[src/rtl/avv_pkg.sv]
// rtl/avv_pkg.sv - shared types, defaults and config check for the AVV readout
//
// Contents:
//   avv_state_e     decimator state (IDLE, SETTLE, ACCUM)
//   AVV_OSR_DEF     default qualified samples per conversion
//   AVV_SETTLE_DEF  default qualified samples discarded before each conversion
//   avv_code_w_ok   true when a CODE_W-bit result can hold full scale (code == OSR)
package avv_pkg;

  typedef enum logic [1:0] {
    IDLE   = 2'd0,
    SETTLE = 2'd1,
    ACCUM  = 2'd2
  } avv_state_e;

  localparam int AVV_OSR_DEF    = 64;
  localparam int AVV_SETTLE_DEF = 4;

  function automatic bit avv_code_w_ok(input int osr, input int code_w);
    return (longint'(1) << code_w) > longint'(osr);
  endfunction

endpackage

[src/rtl/avv_edge_qual.sv]
// rtl/avv_edge_qual.sv - sample rising-edge detect with bias/precharge masking
//
// Ports:
//   clk, reset   system clock, asynchronous active-high reset
//   sample       controller sample level; a rising edge is one decision event
//   cmp          comparator decision, same clock domain
//   setup_bias   masks events while high
//   pre_chrg     masks events while high
//   ev           one-cycle qualified decision event
//   ev_cmp       comparator bit belonging to ev (taken in the same cycle)
module avv_edge_qual
  import avv_pkg::*;
(
  input  logic clk,
  input  logic reset,
  input  logic sample,
  input  logic cmp,
  input  logic setup_bias,
  input  logic pre_chrg,
  output logic ev,
  output logic ev_cmp
);

  logic sample_q;

  // sample_q follows sample even while masked, so an edge that occurs under
  // setup_bias is consumed there and cannot fire later when the mask drops.
  always_ff @(posedge clk or posedge reset) begin
    if (reset) sample_q <= 1'b0;
    else       sample_q <= sample;
  end

  assign ev     = sample & ~sample_q & ~setup_bias & ~pre_chrg;
  assign ev_cmp = cmp;

endmodule

[src/rtl/avv_readout.sv]
// rtl/avv_readout.sv - AVV comparator decimator with valid/ready result port
//
// Counts ones over OSR qualified events after discarding SETTLE_N events,
// then publishes the count on code with a valid/ready handshake.
// Optional macro AVV_READOUT_AVG_EN: publish the rounded mean of the current
// and previous raw results (first result after reset/pre_chrg is unaveraged).
//
// Ports:
//   clk, reset              system clock, asynchronous active-high reset
//   sample, cmp             controller sample strobe and comparator decision
//   setup_bias              pauses conversion (events ignored, state held)
//   pre_chrg                aborts conversion, returns to IDLE
//   code, code_valid        result and its valid flag
//   code_ready              consumer accepts code
//   overrun                 sticky: a result replaced an unconsumed one
//   busy                    high in SETTLE or ACCUM
module avv_readout
  import avv_pkg::*;
#(
  parameter int OSR      = AVV_OSR_DEF,
  parameter int SETTLE_N = AVV_SETTLE_DEF,
  parameter int CODE_W   = 9
) (
  input  logic              clk,
  input  logic              reset,
  input  logic              sample,
  input  logic              cmp,
  input  logic              setup_bias,
  input  logic              pre_chrg,
  output logic [CODE_W-1:0] code,
  output logic              code_valid,
  input  logic              code_ready,
  output logic              overrun,
  output logic              busy
);

  if (!avv_code_w_ok(OSR, CODE_W)) begin : g_bad_code_w
    $error("avv_readout: CODE_W too narrow for OSR");
  end

  localparam int SW = $clog2(SETTLE_N + 2);
  localparam logic [SW-1:0]     SETTLE_LAST = SW'(SETTLE_N);
  localparam logic [CODE_W-1:0] OSR_LAST    = CODE_W'(OSR);

  logic ev, ev_cmp;

  avv_edge_qual u_edge_qual (
    .clk        (clk),
    .reset      (reset),
    .sample     (sample),
    .cmp        (cmp),
    .setup_bias (setup_bias),
    .pre_chrg   (pre_chrg),
    .ev         (ev),
    .ev_cmp     (ev_cmp)
  );

  avv_state_e        state, state_nxt;
  logic [SW-1:0]     settle_cnt, settle_nxt;
  logic [CODE_W-1:0] samp_cnt, samp_nxt;
  logic [CODE_W-1:0] ones_cnt, ones_nxt;
  logic [CODE_W-1:0] raw;
  logic [CODE_W-1:0] pub;
  logic              done;
  logic              acc_ev;

  // Ones count including the current event; only consumed on the final event.
  assign raw = ones_cnt + CODE_W'(ev_cmp);

  always_ff @(posedge clk or posedge reset) begin
    if (reset) begin
      state      <= IDLE;
      settle_cnt <= '0;
      samp_cnt   <= '0;
      ones_cnt   <= '0;
    end else begin
      state      <= state_nxt;
      settle_cnt <= settle_nxt;
      samp_cnt   <= samp_nxt;
      ones_cnt   <= ones_nxt;
    end
  end

  always_comb begin
    state_nxt  = state;
    settle_nxt = settle_cnt;
    samp_nxt   = samp_cnt;
    ones_nxt   = ones_cnt;
    done       = 1'b0;
    acc_ev     = 1'b0;

    if (pre_chrg) begin
      state_nxt  = IDLE;
      settle_nxt = '0;
      samp_nxt   = '0;
      ones_nxt   = '0;
    end else if (ev) begin
      case (state)
        // IDLE holds settle_cnt at 0, so it shares the settle counting path.
        IDLE, SETTLE: begin
          if (SETTLE_N == 0) begin
            acc_ev = 1'b1;
          end else if (settle_cnt + SW'(1) == SETTLE_LAST) begin
            state_nxt  = ACCUM;
            settle_nxt = '0;
          end else begin
            state_nxt  = SETTLE;
            settle_nxt = settle_cnt + SW'(1);
          end
        end
        ACCUM:   acc_ev = 1'b1;
        default: state_nxt = IDLE;
      endcase

      if (acc_ev) begin
        if (samp_cnt + CODE_W'(1) == OSR_LAST) begin
          done       = 1'b1;
          samp_nxt   = '0;
          ones_nxt   = '0;
          settle_nxt = '0;
          state_nxt  = (SETTLE_N == 0) ? ACCUM : SETTLE;
        end else begin
          state_nxt = ACCUM;
          samp_nxt  = samp_cnt + CODE_W'(1);
          ones_nxt  = raw;
        end
      end
    end
  end

`ifdef AVV_READOUT_AVG_EN
  logic [CODE_W-1:0] prev_raw;
  logic              prev_vld;
  logic [CODE_W:0]   avg_sum;

  assign avg_sum = {1'b0, raw} + {1'b0, prev_raw} + (CODE_W+1)'(1);
  assign pub     = prev_vld ? avg_sum[CODE_W:1] : raw;

  // pre_chrg and done never coincide because pre_chrg masks ev.
  always_ff @(posedge clk or posedge reset) begin
    if (reset) begin
      prev_raw <= '0;
      prev_vld <= 1'b0;
    end else if (pre_chrg) begin
      prev_vld <= 1'b0;
    end else if (done) begin
      prev_raw <= raw;
      prev_vld <= 1'b1;
    end
  end
`else
  assign pub = raw;
`endif

  // A completing result always loads; a simultaneous handshake only avoids
  // the overrun flag, code_valid stays high for the new result.
  always_ff @(posedge clk or posedge reset) begin
    if (reset) begin
      code       <= '0;
      code_valid <= 1'b0;
      overrun    <= 1'b0;
    end else if (done) begin
      code       <= pub;
      code_valid <= 1'b1;
      if (code_valid && !code_ready) overrun <= 1'b1;
    end else if (code_valid && code_ready) begin
      code_valid <= 1'b0;
    end
  end

  assign busy = (state == SETTLE) | (state == ACCUM);

endmodule

[config.mk]
export PLATFORM = ihp-sg13g2
export DESIGN_NAME = avv_readout
export DESIGN_NICKNAME = d
export VERILOG_FILES = /design/src/rtl/avv_pkg.sv /design/src/rtl/avv_edge_qual.sv /design/src/rtl/avv_readout.sv
export SDC_FILE = /design/constraint.sdc
export NUM_CORES = 1
export LEC_CHECK = 0
export ABC_AREA = 1
export BUFFER_PORTS_ARGS = -buffer_cell sg13g2_buf_2
export CORE_ASPECT_RATIO = 0.7
export CORE_MARGIN = 30
export CORE_UTILIZATION = 25
export CTS_BUF_LIST = sg13g2_buf_4 sg13g2_buf_8
export DETAILED_ROUTE_END_ITERATION = 6
export PLACE_DENSITY = 0.46
export SYNTH_ARGS = -nofsm -noshare
export SYNTH_HDL_FRONTEND = slang
export SYNTH_HIERARCHICAL = 1
export SYNTH_SLANG_ARGS = --single-unit
[constraint.sdc]
create_clock -name clk -period 1.3 [get_ports clk]
set_input_delay 0 -clock clk [delete_from_list [all_inputs] [get_ports clk]]
set_output_delay 0 -clock clk [all_outputs]
set_load 0.005 [all_outputs]
==> out/metrics.cfg, run 1 <==
[floorplan]
dieArea_um2=29560
tap_cells=0
rows=24
die_y_um=153.1
initial_core_util=0.2577
coreArea_um2=12020
die_w_um=193.0
io_pins=19

[cells_and_area]
n_antenna_cell=0
syn_to_final_growth_pct=16.52
fillers=818
drive_gt1_frac=0.2185
fin_util=0.3003
instances_no_fill=238
nets=242

[min_path]
hold_path_class=in -> reg

[timing]
maxSlewViolCount=0
slew-limit-headroom=0.9069
tightestPinTransition_ps=233.5
final.min_clock_period_ps=1126
final_hold_viol_count=0
drv_fanout=0
fin_tns_setup_ps=0
timing.final.crit_share=0.8663
setup_viol=0
rsz0062_at_grt=no
skew_ps=4.498
setup_slack_ps=173.8
fmax_ghz=0.8880

[worst_setup_path]
crit_family=simple AND/OR/NAND/NOR gates
reg2regPathDepth=8
reg2reg_to=ones_cnt[8]
crit_path_start=ones_cnt[0]
crit_buf_inv=0
rr_startpoint=ones_cnt[0]
path_class=reg -> reg
worstSetupPathDepth=8
start_kind=flop
endpoint=ones_cnt[8]
crit_chain=nand2_2, nor3_2, nand3_1, nor3_2, nand3_1, nand2_2, nand2_2, nand2_2
rrSetupSlack_ps=170
worst_setup_path_end_kind=flop
slowest_delay_ps=210
critPathArrivalTime_ps=1240
cp_data_required_time_ps=1410
crit_fanout=3
crit_path_frequent_cell=nand2_2
slowest_stage=dfrbpq_1

[route]
wl_mm=5.157
drc=0
wl_per_cell_um=21.67
vias_per_cell=5.496
first_iter_violations=41
wl_metal4_um=17
ant_nets=0
drt-metal2-wl_mm=2.575
wl_metal3_mm=2.564
drtPass1Iterations=4
num_vias=1308

[synth]
synthDistinctLibCells=24
synth_comb_area_leader=simple AND/OR/NAND/NOR gates
synthMuxAreaShare=0.03515
syn_nets=195
syn_inst=188
synth_top_area_cell=dfrbpq_1
synth-simple-area-share=0.2091
synth-seq-area-share=0.5536
synth-compound-area-share=0.1007
yosys-top-cells-area=dfrbpq_1 55%, nand2_1 4.5%, inv_1 4.4%, a21oi_1 4.1%, o21ai_1 4.1%
synthXorXnorAreaFrac=0.03281
synth_area_um2=3097
ys_ff_latch=35
yosysWarnings=4
syn_area_per_cell_um2=16.47
synth_top_area_frac=0.5536

[global_routing]
track_usage=0.02533
antenna_found_initial=0
grt_pass1_vias=1400
grt_pass1_wl_mm=8.179
grt_start_max_net_pins=9
grt.overflow.total=0

[clocking]
tritoncts=built
root_buffer=buf_4
numCtsBuffers=9
worstSkewPairLatency_ps=230
clock_path_buffers=2
cts_setup_buffers=0
cts_sinks=35
h-tree-depth=3
clk_pin_slew_worst_paths_ps=40

[power]
vdd.ir_drop.worst_mv=4.839
p_per_area_nw_per_um2=601.6
finalPower_w=0.002171
p_leak_nw=537.3

[placed_design]
place_ws_ps=195.1
gp_congestion=0.4638
place_hpwl_mm=4.062
portBuffers=18
place_inst=221

[job]
max_cap_violations=0

[run_status]
outcome=completed

[registers in the layout (all words and copies together), names as in the netlist]
name / count
code: 9
code_valid: 1
ones_cnt: 9
overrun: 1
samp_cnt: 9
settle_cnt: 3
state: 2
u_edge_qual/sample_q: 1
[worst min path at each step]
| stage | startpoint | endpoint | cells past startpoint |
|---|---|---|---|
| floorplan | sample | u_edge_qual/sample_q | 0 |
| detailed placement | sample | u_edge_qual/sample_q | 1 |
| finish | cmp | ones_cnt[0] | 4 |
| global route | cmp | ones_cnt[0] | 4 |
| CTS | cmp | ones_cnt[0] | 4 |
| global placement | sample | u_edge_qual/sample_q | 1 |
[tightest hold or removal path, delay by kind of cell]
family,cells,cell delay [ps]
buffers and inverters,1,70
xor gates and xnor gates,1,80
and+or+nand+nor,1,40
AOI/OAI and AO/OA,1,40
[power by group]
group | internal, W | switching, W
Sequential | 0.00150 | 0.0000158
Clock | 0.000265 | 0.000264
Combinational | 0.0000531 | 0.0000763
[what timing repair did]
action | CTS | global route
gates resized for setup | 0 | 0
hold buffers | 3 | 0
endpoints found under the hold margin | 3 | 0
[metal layers]
metal | share of wire | vias to the layer above | GRT usage
Metal5 | 0 | - | 0
Metal4 | 0.0033 | 0 | 0
Metal3 | 0.50 | 9 | 0.04911
Metal2 | 0.50 | 567 | 0.05221
Metal1 | - | 732 | -
[layout by cell type, fill, tap and decap left out, drive strengths merged]
master | Yosys | layout
a22oi | 3 | 3
nand3 | 7 | 7
o21ai | 14 | 14
a21oi | 14 | 14
xnor2 | 5 | 5
mux2 | 6 | 6
nor4 | 1 | 1
a21o | 2 | 2
inv | 31 | 36
xor2 | 2 | 2
dfrbpq | 35 | 35
nand2 | 29 | 29
nor2b | 5 | 5
nor2 | 19 | 19
dlygate4sd3 | 0 | 3
nand4 | 1 | 1
buf | 3 | 45
nor3 | 8 | 8
nand2b | 3 | 3
[stage by stage]
stage                     hold slack [ps]  area, um2
final                               45.38       3609
after floorplan                     32.23       3097
after global placement              105.9       3402
after global routing                32.22       3609
after CTS                           31.96       3609
after detailed placement            108.7       3402
[cell usage after synthesis]
cell type / number
nand2_2: 10
dfrbpq_1: 35
xnor2_1: 5
a21oi_1: 14
nand2_1: 19
nor2_2: 4
inv_4: 3
o21ai_1: 14
nand2b_1: 3
nor2b_1: 4
nor3_1: 6
nand4_1: 1
nand3_1: 7
mux2_1: 6
xor2_1: 2
nor3_2: 2
a21o_1: 2
nor2b_2: 1
inv_2: 3
nor2_1: 15
buf_1: 3
inv_1: 25
nor4_1: 1
a22oi_1: 3
[cell type report]
cell class,instances,area (um2),share of cell area
Timing Repair Buffer,39,375.6,0.1041
Clock inverter,5,27.22,0.007541
Clock buffer,9,130.6,0.03620
Multi-Input combinational cell,119,1170,0.3243
Inverter,31,190.5,0.05279
Sequential cell,35,1715,0.4751
[cell families (layout without fill, tap and decap cells)]
logic type             count (synthesis)  in the layout
AO/OA/AOI/OAI                         33             33
XOR/XNOR                               7              7
buffers and inverters                 34             84
AND/OR/NAND/NOR                       73             73
multiplexers                           6              6
flip-flops                            35             35
Power figures use the tool's default switching activity.
==> inputs of run 2 (changes only) <==
Settings changed: CORE_MARGIN 30 to unset.
==> out/metrics.cfg, run 2 (synthesis gave the netlist of run 1 again) <==
[power]
p_per_area_nw_per_um2=605.0
pwr-share-comb=0.059
intPower_w=0.001813
vdd.ir_drop.worst_mv=4.564
p_sw_frac=0.1663
seq_power_share=0.696
clkPwrFrac=0.245
p_leak_nw=540.1
switching_power_w=0.0003618

[worst_setup_path]
crit_fanout=7
slowest_stage=dfrbpq_1
slowest_delay_ps=220
crit_path_start=samp_cnt[1]
crit_family=simple AND/OR/NAND/NOR gates
reg2regPathDepth=9
crit_buf_inv=2
rr_startpoint=samp_cnt[1]
start_kind=flop
rrSetupSlack_ps=160
worst_setup_path_end_kind=flop
reg2reg_to=code[7]
critPathArrivalTime_ps=1240
path_class=reg -> reg
cp_data_required_time_ps=1400
crit_chain=nand3_1, nor2b_1, nand3_1, nor2b_2, nand2_2, buf_8, inv_4, nor2_1, a21oi_1
crit_path_frequent_cell=nand3_1

[timing]
skew_ps=7.495
drv_fanout=0
fin_tns_setup_ps=0
hold-worst-slack_ps=33.68
rsz0062_at_grt=no
maxSlewViolCount=0
tightestPinTransition_ps=210.2
timing.final.crit_share=0.8776
fmax_ghz=0.8765
setup_viol=0
setup_slack_ps=159.1
final.min_clock_period_ps=1141
slew-limit-headroom=0.9162
final_hold_viol_count=0

[clocking]
worstSkewPairLatency_ps=230
numCtsBuffers=9
clk_pin_slew_worst_paths_ps=50
h-tree-depth=3
cts_sinks=35
tritoncts=built
clock_path_buffers=2
cts.repair.resized=0
root_buffer=buf_4

[floorplan]
dieArea_um2=21530
rows=24
coreArea_um2=12020
tap_cells=0
die_w_um=168.0
io_pins=19
die_y_um=128.1
initial_core_util=0.2577

[cells_and_area]
syn_to_final_growth_pct=16.11
final_cell_mix=35 x dfrbpq_1, 30 x inv_1, 20 x buf_2
n_antenna_cell=0
final_common_cell=dfrbpq_1
nets=241
top_regs=code: 9 flops, ones_cnt: 9 flops, samp_cnt: 9 flops
drive_gt1_frac=0.2278

[route]
vias_per_cell=5.540
first_iter_violations=71
ant_nets=0
drc=0
wl_per_cell_um=21.56
wl_mm=5.109
num_vias=1313
drtPass1Iterations=4

[min_path]
hold_path_depth=4
hold_path_class=in -> reg
hold_start=cmp
whs_endpoint=ones_cnt[0]

[placed_design]
place_hpwl_mm=3.833
gp_congestion=0.4540
place_ws_ps=152.2
portBuffers=18

[job]
max_cap_violations=0

[global_routing]
grt_start_max_net_pins=9
track_usage=0.03611
grt_pass1_wl_mm=8.539
grt_pass1_vias=1457
grt.overflow.total=0
antenna_found_initial=0

[run_status]
outcome=completed

-- run 2: per-stage QoR --
step | instance area [um2] | utilization | cells | total power (W)
3_5_place_dp | 3382 | 0.2814 | 219 | 0.001656
2_1_floorplan | 3097 | - | 188 | 0.001606
4_1_cts | 3589 | 0.2986 | 236 | 0.002193
3_3_place_gp | 3382 | 0.2814 | 219 | 0.001658
6_report | 3596 | 0.2992 | 237 | 0.002176
5_1_grt | 3596 | 0.2992 | 237 | 0.002264
-- run 2: worst register-to-register path, stage by stage (launching register included) --
cell	delay [ps]
dfrbpq_1	220
nand3_1	140
nor2b_1	90
nand3_1	120
nor2b_2	120
nand2_2	90
buf_8	100
inv_4	40
nor2_1	30
a21oi_1	70
-- run 2: worst max-delay path by stage --
stage | endpoint | slack [ps] | cells past startpoint
2_1_floorplan | ones_cnt[8] | 250 | 8
3_3_place_gp | code[7] | 170 | 9
3_5_place_dp | overrun | 150 | 8
4_1_cts | code[7] | 100 | 9
5_1_grt | ones_cnt[7] | 40 | 9
6_report | code[7] | 160 | 9
-- run 2: power by group through the flow --
stage	logic (W)	clock network, W	registers [W]
after global placement	0.000127	0	0.00153
after floorplan	0.0000750	0	0.00153
after global routing	0.000149	0.000600	0.00152
after detailed placement	0.000125	0	0.00153
after CTS	0.000131	0.000549	0.00151
final	0.000129	0.000533	0.00151
-- run 2: final cells by class --
cell class | count | area, um2
clock inverters | 5 | 27.22
flip-flops and latches | 35 | 1715
repair buffers | 38 | 362.9
fillers | 809 | 8422
inverters | 31 | 190.5
multi-input cells | 119 | 1170
clock buffers | 9 | 130.6
-- run 2: repair_timing --
action                                  in CTS  in global routing
setup buffers                                0                  1
endpoints found under the hold margin        4                  0
hold buffers                                 3                  0
endpoints found under the setup margin       0                  2
-- run 2: routing by layer --
metal | routed length, um | global-route usage | part of all wire
Metal4 | 5 | 0 | 0.00098
Metal5 | 0 | 0 | 0
Metal2 | 2447 | 0.07309 | 0.48
Metal3 | 2655 | 0.07092 | 0.52
==> inputs of run 3 (changes only) <==
Settings changed: ABC_AREA 1 to unset, CTS_BUF_LIST sg13g2_buf_4 sg13g2_buf_8 to unset, PLACE_DENSITY 0.46 to 0.45.
==> out/metrics.cfg, run 3 <==
[global_routing]
grt.overflow.total=0
metal3_usage=0.07304
grtUsagemetal4=0
grt_start_max_net_pins=9
grt_pass1_vias=1720
grt_pass1_wl_mm=9.950
grtUsagemetal2=0.07738
antenna_found_initial=0
busiest_layer=Metal2
track_usage=0.03764

[clocking]
root_buffer=buf_8
clock_path_buffers=2
cts_setup_buffers=0
worstSkewPairLatency_ps=170
numCtsBuffers=9
tritoncts=built
h-tree-depth=3
clk_pin_slew_worst_paths_ps=30
cts_sinks=35

[synth]
synth_comb_area_leader=simple AND/OR/NAND/NOR gates
synthFlopType=dfrbpq_1
syn_nets=219
syn_inst=212
synth_area_um2=3458
synthMuxAreaShare=0.005247
synth-seq-area-share=0.4958
synth_top_area_cell=dfrbpq_1
synthXorXnorAreaFrac=0.07135
synth-simple-area-share=0.2817
syn_area_per_cell_um2=16.31
synth_top_area_frac=0.4958
yosys-top-cells-count=35 x dfrbpq_1, 24 x nor2_1, 16 x o21ai_1
synth-compound-area-share=0.09338
ys_ff_latch=35
yosys-top-cells-area=dfrbpq_1 50%, xnor2_1 5.9%, nor2_1 5.0%, o21ai_1 4.2%, or4_1 4.2%
post-synth-top-count-cell=dfrbpq_1
yosysWarnings=4
synthDistinctLibCells=30

[floorplan]
initial_core_util=0.2611
die_w_um=175.6
io_pins=19
coreArea_um2=13250
rows=25
dieArea_um2=23420
tap_cells=0
die_y_um=133.4

[cells_and_area]
nets=264
fillers=913
drive_gt1_frac=0.1462
final_cell_mix=35 x dfrbpq_1, 24 x nor2_1, 23 x buf_2
final_common_cell=dfrbpq_1
n_antenna_cell=0
syn_to_final_growth_pct=15.63
top_regs=code: 9 flops, ones_cnt: 9 flops, samp_cnt: 9 flops

[timing]
final.min_clock_period_ps=1177
maxSlewViolCount=0
tightestPinTransition_ps=232.5
drv_fanout=0
timing.final.crit_share=0.9050
rsz0062_at_grt=no
fmax_ghz=0.8500
final_hold_viol_count=0
fin_tns_setup_ps=0
skew_ps=2.316
setup_viol=0
slew-limit-headroom=0.9073

[placed_design]
place_hpwl_mm=4.538
portBuffers=18
gp_congestion=0.4757

[power]
clkPwrFrac=0.345
finalPower_w=0.002399
switching_power_w=0.0003667
p_per_area_nw_per_um2=600.0
seq_power_share=0.622
p_sw_frac=0.1528
intPower_w=0.002032
pwr-share-comb=0.033
vdd.ir_drop.worst_mv=6.238
p_leak_nw=587.1

[route]
drtPass1Iterations=4
ant_nets=0
drc=0
num_vias=1572
first_iter_violations=88
vias_per_cell=6.046
wl_per_cell_um=23.22
wl_mm=6.036

[job]
max_cap_violations=0

[min_path]
hold_path_class=in -> async

[worst_setup_path]
start_kind=flop
worst_setup_path_end_kind=flop
crit_chain=nor4_2, nand3b_1, buf_4, buf_2, or4_1, a21oi_1, a21o_1
critPathArrivalTime_ps=1240
path_class=reg -> reg
rrSetupSlack_ps=120
slowest_stage=or4_1
crit_fanout=8
cp_data_required_time_ps=1360
slowest_delay_ps=210

[run_status]
outcome=completed

[run 3: critical path, delay by kind of cell, from the launching register on]
kind	cells	cell delay, ps
AND/OR/NAND/NOR	3	500
buffers and inverters	2	230
flip-flops	1	170
AO/OA/AOI/OAI	2	160
[run 3: power groups by stage]
stage	combinational, W	clock [W]	sequential [W]
global placement	0.0000785	0	0.00150
detailed placement	0.0000786	0	0.00150
global route	0.0000896	0.000893	0.00149
CTS	0.0000812	0.000849	0.00149
finish	0.0000791	0.000828	0.00149
floorplan	0.0000504	0	0.00150
[run 3: cell type report]
type | instances | area (um2) | area share
Inverter | 12 | 67.13 | 0.01679
Clock buffer | 9 | 212.3 | 0.05309
Multi-Input combinational cell | 153 | 1562 | 0.3907
Sequential cell | 35 | 1715 | 0.4288
Timing Repair Buffer | 46 | 415.5 | 0.1039
Clock inverter | 5 | 27.22 | 0.006806
[run 3: through the flow]
stage / cell area [um2] / hold WS [ps] / setup slack (ps) / cells / util
after global routing: 3999 / 24.39 / 19.59 / 260 / 0.3019
final: 3999 / 31.45 / 123.5 / 260 / 0.3019
after detailed placement: 3734 / 106.3 / 76.68 / 245 / 0.2819
after floorplan: 3458 / 32.23 / 114.8 / 212 / -
after global placement: 3734 / 103.1 / 118.6 / 245 / 0.2819
after CTS: 3990 / 16.88 / 66.50 / 260 / 0.3012
[run 3: what timing repair did]
action | CTS | global route
endpoints found under the setup margin | 0 | 7
hold buffers | 1 | 0
hold endpoints to repair | 1 | 0
gates resized for setup | 0 | 3
[run 3: metal layers]
layer,vias up,part of all wire,wire (um)
Metal2,713,0.46,2789
Metal3,6,0.53,3226
Metal5,-,0,0
Metal1,853,-,-
Metal4,0,0.0033,20
[run 3: final timing paths]
kind,from,to,cells after the start
max in group asynchronous,reset,state[0],4
worst max-delay path,u_edge_qual/sample_q,ones_cnt[5],7
worst min-delay path,reset,u_edge_qual/sample_q,2
min in group clk,code_ready,code_valid,3
worst min register to register,code[6],code[6],2
worst max register to register,u_edge_qual/sample_q,ones_cnt[5],7
[run 3: cells by family (layout without fill, tap and decap cells)]
family / after synthesis / count (layout)
multiplexers: 1 / 1
AND/OR/NAND/NOR: 101 / 101
buffers and inverters: 24 / 72
AO/OA/AOI/OAI: 34 / 34
XOR/XNOR: 17 / 17
flip-flops: 35 / 35
